<file path="src/rtl/pipe_addsub_acc_if.sv">
// Operand/result bundle for pipe_addsub_acc: op request in, result and accumulator out.
// The master side issues operands; the slave side (the adder) returns results.
interface pipe_addsub_acc_if #(
   parameter int W     = 31,
   parameter int ACC_W = 40
);
   logic             in_vld;
   logic [W-1:0]     in_a;
   logic [W-1:0]     in_b;
   logic [1:0]       in_op;
   logic             out_vld;
   logic [W:0]       res;
   logic [ACC_W-1:0] acc;
   logic             acc_ovf;

   modport master (
      output in_vld, in_a, in_b, in_op,
      input  out_vld, res, acc, acc_ovf
   );

   modport slave (
      input  in_vld, in_a, in_b, in_op,
      output out_vld, res, acc, acc_ovf
   );
endinterface

</file>
<file path="src/rtl/pipe_addsub_acc.sv">
// Carry-pipelined signed add/sub over SEGS segments feeding a wide signed accumulator.
// Build option ACC_SAT_EN: saturate the accumulator on overflow instead of wrapping.
module pipe_addsub_acc #(
   parameter int W     = 31,
   parameter int SEGS  = 2,
   parameter int ACC_W = 40
) (
   input logic               clk,
   input logic               rst_n,
   pipe_addsub_acc_if.slave  bus
);
   localparam int RW  = W + 1;
   localparam int SW  = (RW + SEGS - 1) / SEGS;
   localparam int TW  = SW * SEGS;
   localparam int PAD = TW - RW;

   localparam logic [1:0] OP_SUB = 2'b01;
   localparam logic [1:0] OP_ACC = 2'b10;
   localparam logic [1:0] OP_CLR = 2'b11;

   logic         vld0_reg;
   logic [W-1:0] a0_reg;
   logic [W-1:0] b0_reg;
   logic [1:0]   op0_reg;

   always_ff @(posedge clk or negedge rst_n) begin
      if (!rst_n) begin
         vld0_reg <= 1'b0;
         a0_reg   <= '0;
         b0_reg   <= '0;
         op0_reg  <= '0;
      end else begin
         vld0_reg <= bus.in_vld;
         a0_reg   <= bus.in_a;
         b0_reg   <= bus.in_b;
         op0_reg  <= bus.in_op;
      end
   end

   // View j = operands after j segments consumed. Pending operand bits shift down so the
   // next segment is always at the bottom; finished sum segments shift in from the top.
   logic [SEGS-1:0][TW-1:0] x_v;
   logic [SEGS-1:0][TW-1:0] y_v;
   logic [SEGS-1:0][TW-1:0] s_v;
   logic [SEGS-1:0]         c_v;
   logic [SEGS-1:0]         vld_v;
   logic [SEGS-1:0][1:0]    op_v;

   logic          sub0;
   logic [TW-1:0] a_ext;
   logic [TW-1:0] b_ext;

   // Padding sits below the LSB; for SUB the inverted pad is all ones, so the carry-in
   // ripples through it into bit 0 of the real operand.
   assign sub0     = (op0_reg == OP_SUB);
   assign a_ext    = TW'($signed(a0_reg)) << PAD;
   assign b_ext    = TW'($signed(b0_reg)) << PAD;
   assign x_v[0]   = a_ext;
   assign y_v[0]   = sub0 ? ~b_ext : b_ext;
   assign s_v[0]   = '0;
   assign c_v[0]   = sub0;
   assign vld_v[0] = vld0_reg;
   assign op_v[0]  = op0_reg;

   for (genvar gi = 1; gi < SEGS; gi++) begin : g_stage
      logic [SW:0]   seg_sum;
      logic [TW-1:0] x_reg;
      logic [TW-1:0] y_reg;
      logic [TW-1:0] s_reg;
      logic          c_reg;
      logic          vld_reg;
      logic [1:0]    op_reg;

      assign seg_sum = {1'b0, x_v[gi-1][SW-1:0]} + {1'b0, y_v[gi-1][SW-1:0]}
                     + (SW+1)'(c_v[gi-1]);

      always_ff @(posedge clk or negedge rst_n) begin
         if (!rst_n) begin
            x_reg   <= '0;
            y_reg   <= '0;
            s_reg   <= '0;
            c_reg   <= 1'b0;
            vld_reg <= 1'b0;
            op_reg  <= '0;
         end else begin
            x_reg   <= x_v[gi-1] >> SW;
            y_reg   <= y_v[gi-1] >> SW;
            s_reg   <= (s_v[gi-1] >> SW) | (TW'(seg_sum[SW-1:0]) << (TW - SW));
            c_reg   <= seg_sum[SW];
            vld_reg <= vld_v[gi-1];
            op_reg  <= op_v[gi-1];
         end
      end

      assign x_v[gi]   = x_reg;
      assign y_v[gi]   = y_reg;
      assign s_v[gi]   = s_reg;
      assign c_v[gi]   = c_reg;
      assign vld_v[gi] = vld_reg;
      assign op_v[gi]  = op_reg;
   end

   logic [TW-1:0] top_sum;
   logic [TW-1:0] fin_sum;
   logic [RW-1:0] res_next;

   // Only the low SW bits of top_sum survive the shift; its carry-out is dropped.
   assign top_sum  = x_v[SEGS-1] + y_v[SEGS-1] + TW'(c_v[SEGS-1]);
   assign fin_sum  = (s_v[SEGS-1] >> SW) | (top_sum << (TW - SW));
   assign res_next = RW'(fin_sum >> PAD);

   logic               out_vld_reg;
   logic [RW-1:0]      res_reg;
   logic [ACC_W-1:0]   acc_reg;
   logic               ovf_reg;
   logic [ACC_W-1:0]   res_ext;
   logic [ACC_W-1:0]   acc_sum;
   logic               sum_ovf;
   logic [ACC_W-1:0]   acc_next;
   logic               ovf_next;

   assign res_ext = ACC_W'($signed(res_next));
   assign acc_sum = acc_reg + res_ext;
   assign sum_ovf = (acc_reg[ACC_W-1] == res_ext[ACC_W-1])
                 && (acc_sum[ACC_W-1] != acc_reg[ACC_W-1]);

   always_comb begin
      acc_next = acc_reg;
      ovf_next = ovf_reg;
      if (op_v[SEGS-1] == OP_CLR) begin
         acc_next = '0;
         ovf_next = 1'b0;
      end else if (op_v[SEGS-1] == OP_ACC) begin
         acc_next = acc_sum;
         if (sum_ovf) begin
            ovf_next = 1'b1;
`ifdef ACC_SAT_EN
            // On overflow both addends share the sign of the true sum.
            acc_next = res_ext[ACC_W-1] ? {1'b1, {(ACC_W-1){1'b0}}}
                                        : {1'b0, {(ACC_W-1){1'b1}}};
`endif
         end
      end
   end

   always_ff @(posedge clk or negedge rst_n) begin
      if (!rst_n) begin
         out_vld_reg <= 1'b0;
         res_reg     <= '0;
         acc_reg     <= '0;
         ovf_reg     <= 1'b0;
      end else begin
         out_vld_reg <= vld_v[SEGS-1];
         if (vld_v[SEGS-1]) begin
            res_reg <= res_next;
            acc_reg <= acc_next;
            ovf_reg <= ovf_next;
         end
      end
   end

   assign bus.out_vld = out_vld_reg;
   assign bus.res     = res_reg;
   assign bus.acc     = acc_reg;
   assign bus.acc_ovf = ovf_reg;
endmodule

</file>
<file path="src/flat_wrapper.sv">
// flat-port wrapper written by rule: the top's interface ports become plain ports
module pipe_addsub_acc_flat 
#(
   parameter int W     = 31,
   parameter int SEGS  = 2,
   parameter int ACC_W = 40
)
  (clk, rst_n, bus_in_vld, bus_in_a, bus_in_b, bus_in_op, bus_out_vld, bus_res, bus_acc, bus_acc_ovf);
  pipe_addsub_acc_if #(.W(W), .ACC_W(ACC_W)) bus_i ();
  input logic clk;
  input logic rst_n;
  input wire logic [$bits(bus_i.in_vld)-1:0] bus_in_vld;
  input wire logic [$bits(bus_i.in_a)-1:0] bus_in_a;
  input wire logic [$bits(bus_i.in_b)-1:0] bus_in_b;
  input wire logic [$bits(bus_i.in_op)-1:0] bus_in_op;
  output wire logic [$bits(bus_i.out_vld)-1:0] bus_out_vld;
  output wire logic [$bits(bus_i.res)-1:0] bus_res;
  output wire logic [$bits(bus_i.acc)-1:0] bus_acc;
  output wire logic [$bits(bus_i.acc_ovf)-1:0] bus_acc_ovf;
  assign bus_i.in_vld = bus_in_vld;
  assign bus_i.in_a = bus_in_a;
  assign bus_i.in_b = bus_in_b;
  assign bus_i.in_op = bus_in_op;
  assign bus_out_vld = bus_i.out_vld;
  assign bus_res = bus_i.res;
  assign bus_acc = bus_i.acc;
  assign bus_acc_ovf = bus_i.acc_ovf;
  pipe_addsub_acc #(.W(W), .SEGS(SEGS), .ACC_W(ACC_W)) u_core (.clk(clk), .rst_n(rst_n), .bus(bus_i));
endmodule
</file>
<file path="config.mk">
export PLATFORM = asap7
export DESIGN_NAME = pipe_addsub_acc_flat
export DESIGN_NICKNAME = d
export VERILOG_FILES = /design/src/rtl/pipe_addsub_acc_if.sv /design/src/rtl/pipe_addsub_acc.sv /design/src/flat_wrapper.sv
export SDC_FILE = /design/constraint.sdc
export NUM_CORES = 1
export LEC_CHECK = 0
export ABC_AREA = 1
export BUFFER_PORTS_ARGS = -buffer_cell BUFx2_ASAP7_75t_R
export CAP_MARGIN = 20
export CORE_MARGIN = 0.5
export CORE_UTILIZATION = 49
export CORNER = BC
export DETAILED_ROUTE_END_ITERATION = 16
export GPL_ROUTABILITY_DRIVEN = 0
export PLACE_DENSITY = 0.73
export SLEW_MARGIN = 10
export SYNTH_ARGS = -nofsm -noshare
export SYNTH_HDL_FRONTEND = slang
export SYNTH_SLANG_ARGS = --single-unit
</file>
<file path="constraint.sdc">
# times in ps, capacitances in fF
create_clock -name clk -period 389 [get_ports clk]
set_input_delay 77.8 -clock clk [delete_from_list [all_inputs] [get_ports clk]]
set_output_delay 77.8 -clock clk [all_outputs]
set_load 5 [all_outputs]
</file>
==> impl_metrics.ini, run 1 <==
[worst_setup_path]
cp.arrival_ps = 463
reg2reg_to = u_core.bus.acc[39]
endpoint_kind = flip-flop
path_class = reg2reg
slowest_delay_ps = 55
cp_slowest_cell = FAx1
critPathMaxFanout = 4
worstPathRequired_ps = 447
rr_startpoint = u_core.g_stage[1].y_reg[0]
cp-start-kind = flip-flop
path_cells = INVx2, FAx1, INVx2, FAx1, INVx1, NAND2x1, NAND2x1, NAND2x1, OAI21x1, AO21x2, AO221x1, FAx1, XOR2x2, INVx2, AOI21x1, NAND2x1, OAI21x1, AOI21x1, XOR2x1, AO22x2
r2r_setup_slack_ps = -15
worst-r2r-cell-count = 20
crit_path_frequent_cell = NAND2x1

[cts]
numCtsBuffers = 17
cts.sink_count = 189
clock_path_buffers = 2
clkTransAtPathRegs_ps = 16
cts_hold_buf = 0
insertion_delay_ps = 68
cts_tree = done
htree_levels = 4
clock-root-buffer = BUFx4

[floorplanning]
die_w_um = 19.1
core.rowCount = 66
initial_core_util_pct = 50.0
coreArea_um2 = 321
num_io_pins = 141
die-area_um2 = 365
die_h_um = 19.1

[timing]
final_hold_viol_count = 0
slew_violations = 0
setup_slack_ps = -15.3
clock_skew_ps = 8.52
max-slew-margin-rel_pct = 51.2
period_minus_slack_ps = 404
setup_viol = 9
rsz0062_at_grt = true
period_share_pct = 104
fmax_ghz = 2.47
tns_ps = -110
tightestPinTransition_ps = 156

[power]
leakage_nw = 96.0
ir_drop_mv = 6.38
p_per_area_nw_per_um2 = 19000

[route]
ant_nets = 0
highest_layer = M5
vias = 10100
drt_iter0_drc = 177
wl_per_cell_um = 1.72
wl_m3_um = 1360
routed_wl_um = 2780
drc = 0
wl_m4_um = 245
wl_m2_um = 1110
firstDrtPassIters = 4
viasPerCell = 6.27

[layout]
final_common_cell = INVx1
antenna_cells = 0
syn_to_final_growth_pct = 19.1
final_nets = 1544
final_cell_mix = INVx1, DFFASRHQNx1, TIEHIx1, BUFx2, NOR2x1
finalInstanceArea_um2 = 191
drive_gt1_share_pct = 29.0
utilization_pct = 59.5
final_cells = 1616
largest_reg_flops = 40

[yosys]
ys_warn_count = 1
synth_ff_type = DFFASRHQNx1
syn_area_um2 = 161
yosysUniqueCellTypes = 39
seq_area_frac_synth_pct = 44.6
async_reset_ff_share_pct = 100
synthSimpleGateAreaFrac_pct = 16.8
ys_ff_latch = 189
synth_top_area_share_pct = 44.6
synth.avg_cell_area_um2 = 0.145
synth_comb_area_leader = compound AO/OA/AOI/OAI gates
synth_compound_area_share_pct = 18.5
synthCells = 1109
synth_area_leaders = DFFASRHQNx1, XOR2x2, NOR2x1, INVx1, OAI21x1
synth_fa_ha_area_share_pct = 1.42
yosysTopAreaCell = DFFASRHQNx1
synth_xor_area_share_pct = 12.1

[global_routing]
grt_overflow = 0
globalRouteTotalUtil_pct = 9.68
first_global_vias = 9607
grt_max_degree = 87
grt_first_pass_wirelength_um = 4520

[hold_path]
hold_depth = 1
worstHoldEndpoint = u_core.a0_reg[30]
hold_class = in2reg
min_from = bus_in_a[30]

[placement]
dpl_cell_area_um2 = 185
hpwl_um = 2210
io_buffers = 140
dp_cells = 1581

[outcome]
violations = negative setup slack
status = finished with violations

[run]
maxCapViolations = 0
## cell type report
| type | count | area, um^2 |
|---|---|---|
| Fill cell | 1674 | 130 |
| Multi-Input combinational cell | 696 | 78.7 |
| Sequential cell | 189 | 71.6 |
| Timing Repair Buffer | 175 | 13.5 |
| Inverter | 203 | 9.05 |
| Tie cell | 189 | 8.27 |
| Tap cell | 132 | 3.85 |
| Clock buffer | 19 | 3.67 |
| Clock inverter | 13 | 2.64 |
## power by group
part           leakage (nW)  switching, mW  internal (mW)  total, mW
clock                  4.64          0.309          0.292      0.601
sequential             22.0          0.137          0.810      0.947
combinational          69.4           1.14          0.954       2.09
## cells in the mapped netlist (3+ instances only)
master,instances
AND2x2,42
AND2x4,3
AND3x1,12
AO21x1,77
AO221x1,3
AO22x1,25
AO32x1,5
AOI21x1,64
BUFx2,18
DFFASRHQNx1,189
FAx1,6
INVx1,196
INVx2,6
MAJx2,8
NAND2x1,81
NAND2x2,4
NAND3x1,5
NOR2x1,123
NOR2x2,5
OA21x2,16
OAI21x1,69
OR2x2,12
XNOR2x1,3
XNOR2x2,30
XOR2x1,3
XOR2x2,85
## metrics by stage
step / power, mW / hold WS (ps) / worst slack (ps)
6_report: 3.64 / 7.20 / -15.3
5_1_grt: 3.77 / 2.51 / -33.7
4_1_cts: 3.65 / 6.93 / -15.1
3_5_place_dp: 3.04 / 31.1 / -16.8
3_3_place_gp: 3.02 / 31.0 / -12.6
2_1_floorplan: 2.70 / 30.8 / -47.9
## cells by family after synthesis
group | count (synthesis)
and+or+nand+nor | 293
AOI/OAI and AO/OA | 268
buffers and inverters | 223
DFF | 189
xor gates and xnor gates | 121
adders and majority gates | 14
other | 1
## repair_timing
| item | 4_1_cts | 5_1_grt |
|---|---|---|
| gates resized for setup | 4 | 1 |
| setup endpoints to repair | 9 | 10 |
| setup buffers | 1 | 2 |
| pin swaps | 16 | 2 |
## worst max-delay path: cells and delay by family (launching register included)
kind / cells / cell delay [ps]
buf+inv: 4 / 38
flops: 1 / 43
compound gates: 7 / 121
fa+ha+maj: 3 / 94
xor+xnor: 2 / 55
simple gates: 4 / 43
## per-layer routing
| metal | GRT usage (%) | vias to the layer above |
|---|---|---|
| M1 | - | 3978 |
| M2 | 24.1 | 5568 |
| M3 | 19.0 | 501 |
| M4 | 2.42 | 78 |
| M5 | 2.19 | 0 |
| M6 | 0 | 0 |
| M7 | 0 | - |
## worst max path at each step
stage / startpoint / end / slack, ps / cells past startpoint
6_report: u_core.g_stage[1].y_reg[0] / u_core.bus.acc[39] / -15 / 20
3_3_place_gp: u_core.g_stage[1].c_reg / u_core.bus.acc[37] / -13 / 21
5_1_grt: u_core.g_stage[1].y_reg[0] / u_core.bus.acc[39] / -34 / 20
3_5_place_dp: u_core.g_stage[1].c_reg / u_core.bus.acc[37] / -17 / 21
2_1_floorplan: u_core.g_stage[1].c_reg / u_core.bus.acc[37] / -48 / 22
4_1_cts: u_core.g_stage[1].y_reg[0] / u_core.bus.acc[39] / -15 / 20
No activity file was read; power rests on OpenSTA's default activity.
==> run 2: changes to the inputs <==
--- a/config.mk
+++ b/config.mk
@@ -14,6 +14,7 @@
 export DETAILED_ROUTE_END_ITERATION = 16
 export GPL_ROUTABILITY_DRIVEN = 0
 export PLACE_DENSITY = 0.73
+export SKIP_LAST_GASP = 1
 export SLEW_MARGIN = 10
 export SYNTH_ARGS = -nofsm -noshare
 export SYNTH_HDL_FRONTEND = slang
==> impl_metrics.ini, run 2 (same netlist as run 1, synthesis figures left out) <==
[outcome]
status = finished with violations
violations = negative setup slack

[layout]
drive_gt1_share_pct = 29.0
largest_reg_flops = 40
utilization_pct = 59.5
final_cell_mix = INVx1, DFFASRHQNx1, TIEHIx1, BUFx2, NOR2x1
final_common_cell = INVx1
fill_cells = 1674
final_nets = 1544
syn_to_final_growth_pct = 19.1
antenna_cells = 0

[timing]
max-slew-margin-rel_pct = 51.2
period_minus_slack_ps = 404
fmax_ghz = 2.47
period_share_pct = 104
final_hold_viol_count = 0
whs_ps = 7.20
setup_slack_ps = -15.3
clock_skew_ps = 8.52
tightestPinTransition_ps = 156
setup_viol = 9
rsz0062_at_grt = true
slew_violations = 0

[worst_setup_path]
path_class = reg2reg
worstPathRequired_ps = 447
critPathMaxFanout = 4
cp.arrival_ps = 463
cp-start-kind = flip-flop
endpoint_kind = flip-flop

[power]
ir_drop_mv = 6.38
p_per_area_nw_per_um2 = 19000
leakage_nw = 96.0

[global_routing]
first_global_vias = 9607
grt_first_pass_wirelength_um = 4520
globalRouteTotalUtil_pct = 9.68
grt_overflow = 0
grt_max_degree = 87

[route]
drt_iter0_drc = 176
firstDrtPassIters = 4
highest_layer = M5
viasPerCell = 6.27
wl_per_cell_um = 1.72
routed_wl_um = 2780
wl_m2_um = 1110
drc = 0
wl_m4_um = 244
wl_m3_um = 1360
vias = 10100
ant_nets = 0

[floorplanning]
initial_core_util_pct = 50.0
coreArea_um2 = 321
die_h_um = 19.1
num_io_pins = 141
core.rowCount = 66
die-area_um2 = 365
die_w_um = 19.1

[cts]
htree_levels = 4
clock-root-buffer = BUFx4
numCtsBuffers = 17
clkTransAtPathRegs_ps = 16
cts_tree = done
insertion_delay_ps = 68
cts.sink_count = 189
clock_path_buffers = 2
cts_hold_buf = 0

[hold_path]
hold_class = in2reg

[placement]
hpwl_um = 2210
io_buffers = 140
place_ws_ps = -16.8

[run]
maxCapViolations = 0
-- run 2: cell counts in the layout (fill, tap and decap cells not counted) --
No cell type changed its count.
-- run 2: repair_timing --
item | CTS | global route
gates resized for setup | 4 | 1
cloned | 0 | 0
setup endpoints to repair | 9 | 10
endpoints found under the hold margin | 0 | 0
setup buffers | 1 | 2
pin swaps | 16 | 2
-- run 2: metal layers --
metal	global-route usage [%]	vias to the layer above
M7	0	-
M6	0	0
M5	2.19	0
M4	2.42	78
M3	19.0	500
M2	24.1	5578
M1	-	3977
-- run 2: worst paths after layout --
| kind | start | end | slack (ps) | cells past startpoint |
|---|---|---|---|---|
| setup reg to reg | u_core.g_stage[1].y_reg[0] | u_core.bus.acc[39] | -15 | 20 |
| hold / removal | bus_in_a[30] | u_core.a0_reg[30] | 7 | 1 |
| hold reg to reg | u_core.a0_reg[22] | u_core.g_stage[1].x_reg[6] | 30 | 1 |
| max in group asynchronous | rst_n | u_core.g_stage[1].s_reg[29] | 258 | 2 |
| setup / recovery | u_core.g_stage[1].y_reg[0] | u_core.bus.acc[39] | -15 | 20 |
| min in group asynchronous | rst_n | u_core.a0_reg[28] | 18 | 1 |
-- run 2: critical path, stage by stage, from the launching register on --
cell	delay, ps
DFFASRHQNx1	43
INVx2	8
FAx1	24
INVx2	9
FAx1	16
INVx1	13
NAND2x1	11
NAND2x1	10
NAND2x1	13
OAI21x1	9
AO21x2	20
AO221x1	23
FAx1	55
XOR2x2	34
INVx2	8
AOI21x1	15
NAND2x1	10
OAI21x1	18
AOI21x1	17
XOR2x1	20
AO22x2	19
-- run 2: stage by stage --
stage | cells | power [mW] | cell area (um^2) | TNS [ps]
finish | 1616 | 3.64 | 191 | -111
global route | 1616 | 3.77 | 191 | -278
CTS | 1614 | 3.65 | 191 | -112
detailed placement | 1581 | 3.04 | 185 | -79.0
global placement | 1581 | 3.02 | 185 | -53.9
floorplan | 1297 | 2.70 | 169 | -384
-- run 2: report_power, final --
part           switching [mW]  internal, mW
clock network           0.309         0.292
registers               0.137         0.810
logic                    1.14         0.954
-- run 2: layout make-up --
cell class | instances | area [um^2] | area share (%)
tie cells | 189 | 8.27 | 4.32
inverters | 203 | 9.05 | 4.73
flip-flops and latches | 189 | 71.6 | 37.4
repair buffers | 175 | 13.5 | 7.07
multi-input cells | 696 | 78.7 | 41.1
clock buffers | 19 | 3.67 | 1.92
clock inverters | 13 | 2.64 | 1.38
well taps | 132 | 3.85 | 2.01
==> run 3: changes to the inputs <==
--- a/config.mk
+++ b/config.mk
@@ -13,7 +13,7 @@
 export CORNER = BC
 export DETAILED_ROUTE_END_ITERATION = 16
 export GPL_ROUTABILITY_DRIVEN = 0
-export PLACE_DENSITY = 0.73
+export PLACE_DENSITY = 0.7
 export SKIP_LAST_GASP = 1
 export SLEW_MARGIN = 10
 export SYNTH_ARGS = -nofsm -noshare
==> constraint.sdc (replaced) <==
# times in ps, capacitances in fF
create_clock -name clk -period 428 [get_ports clk]
set_input_delay 85.6 -clock clk [delete_from_list [all_inputs] [get_ports clk]]
set_output_delay 85.6 -clock clk [all_outputs]
set_load 5 [all_outputs]
==> impl_metrics.ini, run 3 (same netlist as run 1, synthesis figures left out) <==
[route]
routed_wl_um = 2800
firstDrtPassIters = 3
drt_iter0_drc = 199
ant_nets = 0
wl_m2_um = 1120
wl_m4_um = 260
viasPerCell = 6.31
wl_m3_um = 1360
drc = 0
wl_per_cell_um = 1.74
vias = 10100

[worst_setup_path]
crit_path_frequent_cell = NAND2x1
endpoint_kind = flip-flop
worst-r2r-cell-count = 22
path_class = reg2reg
critical_path_buf_inv_count = 6
cp-start-kind = flip-flop
cp_slowest_cell = DFFASRHQNx1
path_cells = INVx1, FAx1, INVx2, FAx1, INVx1, NAND2x1, NAND2x1, NAND2x1, OAI21x1, AO21x2, AO221x1, FAx1, BUFx5, BUFx3, XNOR2x2, AND2x2, NAND2x1, AND3x1, INVx1, AOI21x1, XOR2x1, AO22x2
critPathMaxFanout = 6
worstPathRequired_ps = 477
worst-path-stages = 22
crit_family = compound AO/OA/AOI/OAI gates
cp.arrival_ps = 462
slowest_delay_ps = 41

[global_routing]
grt_max_degree = 59
grt_overflow = 0
first_global_vias = 9678
grt_first_pass_wirelength_um = 4580
globalRouteTotalUtil_pct = 9.81

[layout]
syn_to_final_growth_pct = 17.9
final_cells = 1605
final_common_cell = INVx1
utilization_pct = 58.9
final_cell_mix = INVx1, DFFASRHQNx1, TIEHIx1, BUFx2, NOR2x1
antenna_cells = 0
largest_reg_flops = 40
drive_gt1_share_pct = 28.3
final_nets = 1534
fill_cells = 1739

[timing]
setup_viol = 0
max-slew-margin-rel_pct = 49.1
slew_violations = 0
rsz0062_at_grt = false
period_share_pct = 96.4
fmax_ghz = 2.42
setup_slack_ps = 15.4
final_hold_viol_count = 0
period_minus_slack_ps = 413
tightestPinTransition_ps = 163
clock_skew_ps = 5.80

[outcome]
status = completed

[floorplanning]
core.rowCount = 66
num_io_pins = 141
initial_core_util_pct = 50.0
die-area_um2 = 365
die_w_um = 19.1
die_h_um = 19.1
coreArea_um2 = 321

[cts]
clock-root-buffer = BUFx4
insertion_delay_ps = 66
numCtsBuffers = 17
clkTransAtPathRegs_ps = 15
cts_hold_buf = 0
cts_tree = done
clock_path_buffers = 2
htree_levels = 4
cts.sink_count = 189

[placement]
io_buffers = 140
place_ws_ps = 11.7
dp_cells = 1563
hpwl_um = 2210

[run]
maxCapViolations = 0

[hold_path]
hold_depth = 1
hold_class = in2reg

[power]
ir_drop_mv = 4.64
leakage_nw = 95.4
p_per_area_nw_per_um2 = 17300
p_total_mw = 3.27
-- run 3: path summary, 6_finish.rpt --
| kind | slack (ps) | startpoint | end |
|---|---|---|---|
| worst min register to register | 28 | u_core.a0_reg[29] | u_core.g_stage[1].x_reg[13] |
| worst min-delay path | 17 | bus_in_b[15] | u_core.b0_reg[15] |
| worst max-delay path | 15 | u_core.g_stage[1].y_reg[0] | u_core.bus.acc[39] |
| worst max register to register | 15 | u_core.g_stage[1].y_reg[0] | u_core.bus.acc[39] |
| min in group asynchronous | 33 | rst_n | u_core.b0_reg[30] |
| max in group asynchronous | 309 | rst_n | u_core.bus.acc[16] |
-- run 3: per-layer routing --
metal	share of wire [%]	vias up	global-route usage, %
M4	9.3	90	2.52
M1	-	3958	-
M3	48	486	19.0
M5	2.2	0	2.34
M7	0	-	0
M2	40	5601	24.6
M6	0	0	0
-- run 3: repair_timing --
action	CTS	global route
setup endpoints to repair	0	3
setup buffers	0	9
hold endpoints to repair	0	0
gates resized for setup	0	3
-- run 3: metrics by stage --
step / hold WS [ps] / setup TNS, ps / instance area [um^2]
floorplan: 30.8 / -31.2 / 169
global placement: 30.9 / 0 / 183
detailed placement: 31.3 / 0 / 183
CTS: 12.5 / 0 / 188
global route: 12.7 / 0 / 189
finish: 17.0 / 0 / 189
-- run 3: power breakdown --
| group | switching (mW) | total, mW | internal, mW |
|---|---|---|---|
| logic | 1.02 | 1.86 | 0.840 |
| clock network | 0.258 | 0.549 | 0.291 |
| registers | 0.123 | 0.859 | 0.737 |
-- run 3: final cells by class --
cell class / count / area, um^2 / area share, %
Sequential cell: 189 / 71.6 / 37.8
Multi-Input combinational cell: 696 / 78.5 / 41.5
Inverter: 203 / 9.05 / 4.78
Clock inverter: 9 / 1.09 / 0.577
Timing Repair Buffer: 165 / 12.7 / 6.73
Tap cell: 132 / 3.85 / 2.03
Clock buffer: 22 / 4.26 / 2.25
Tie cell: 189 / 8.27 / 4.36
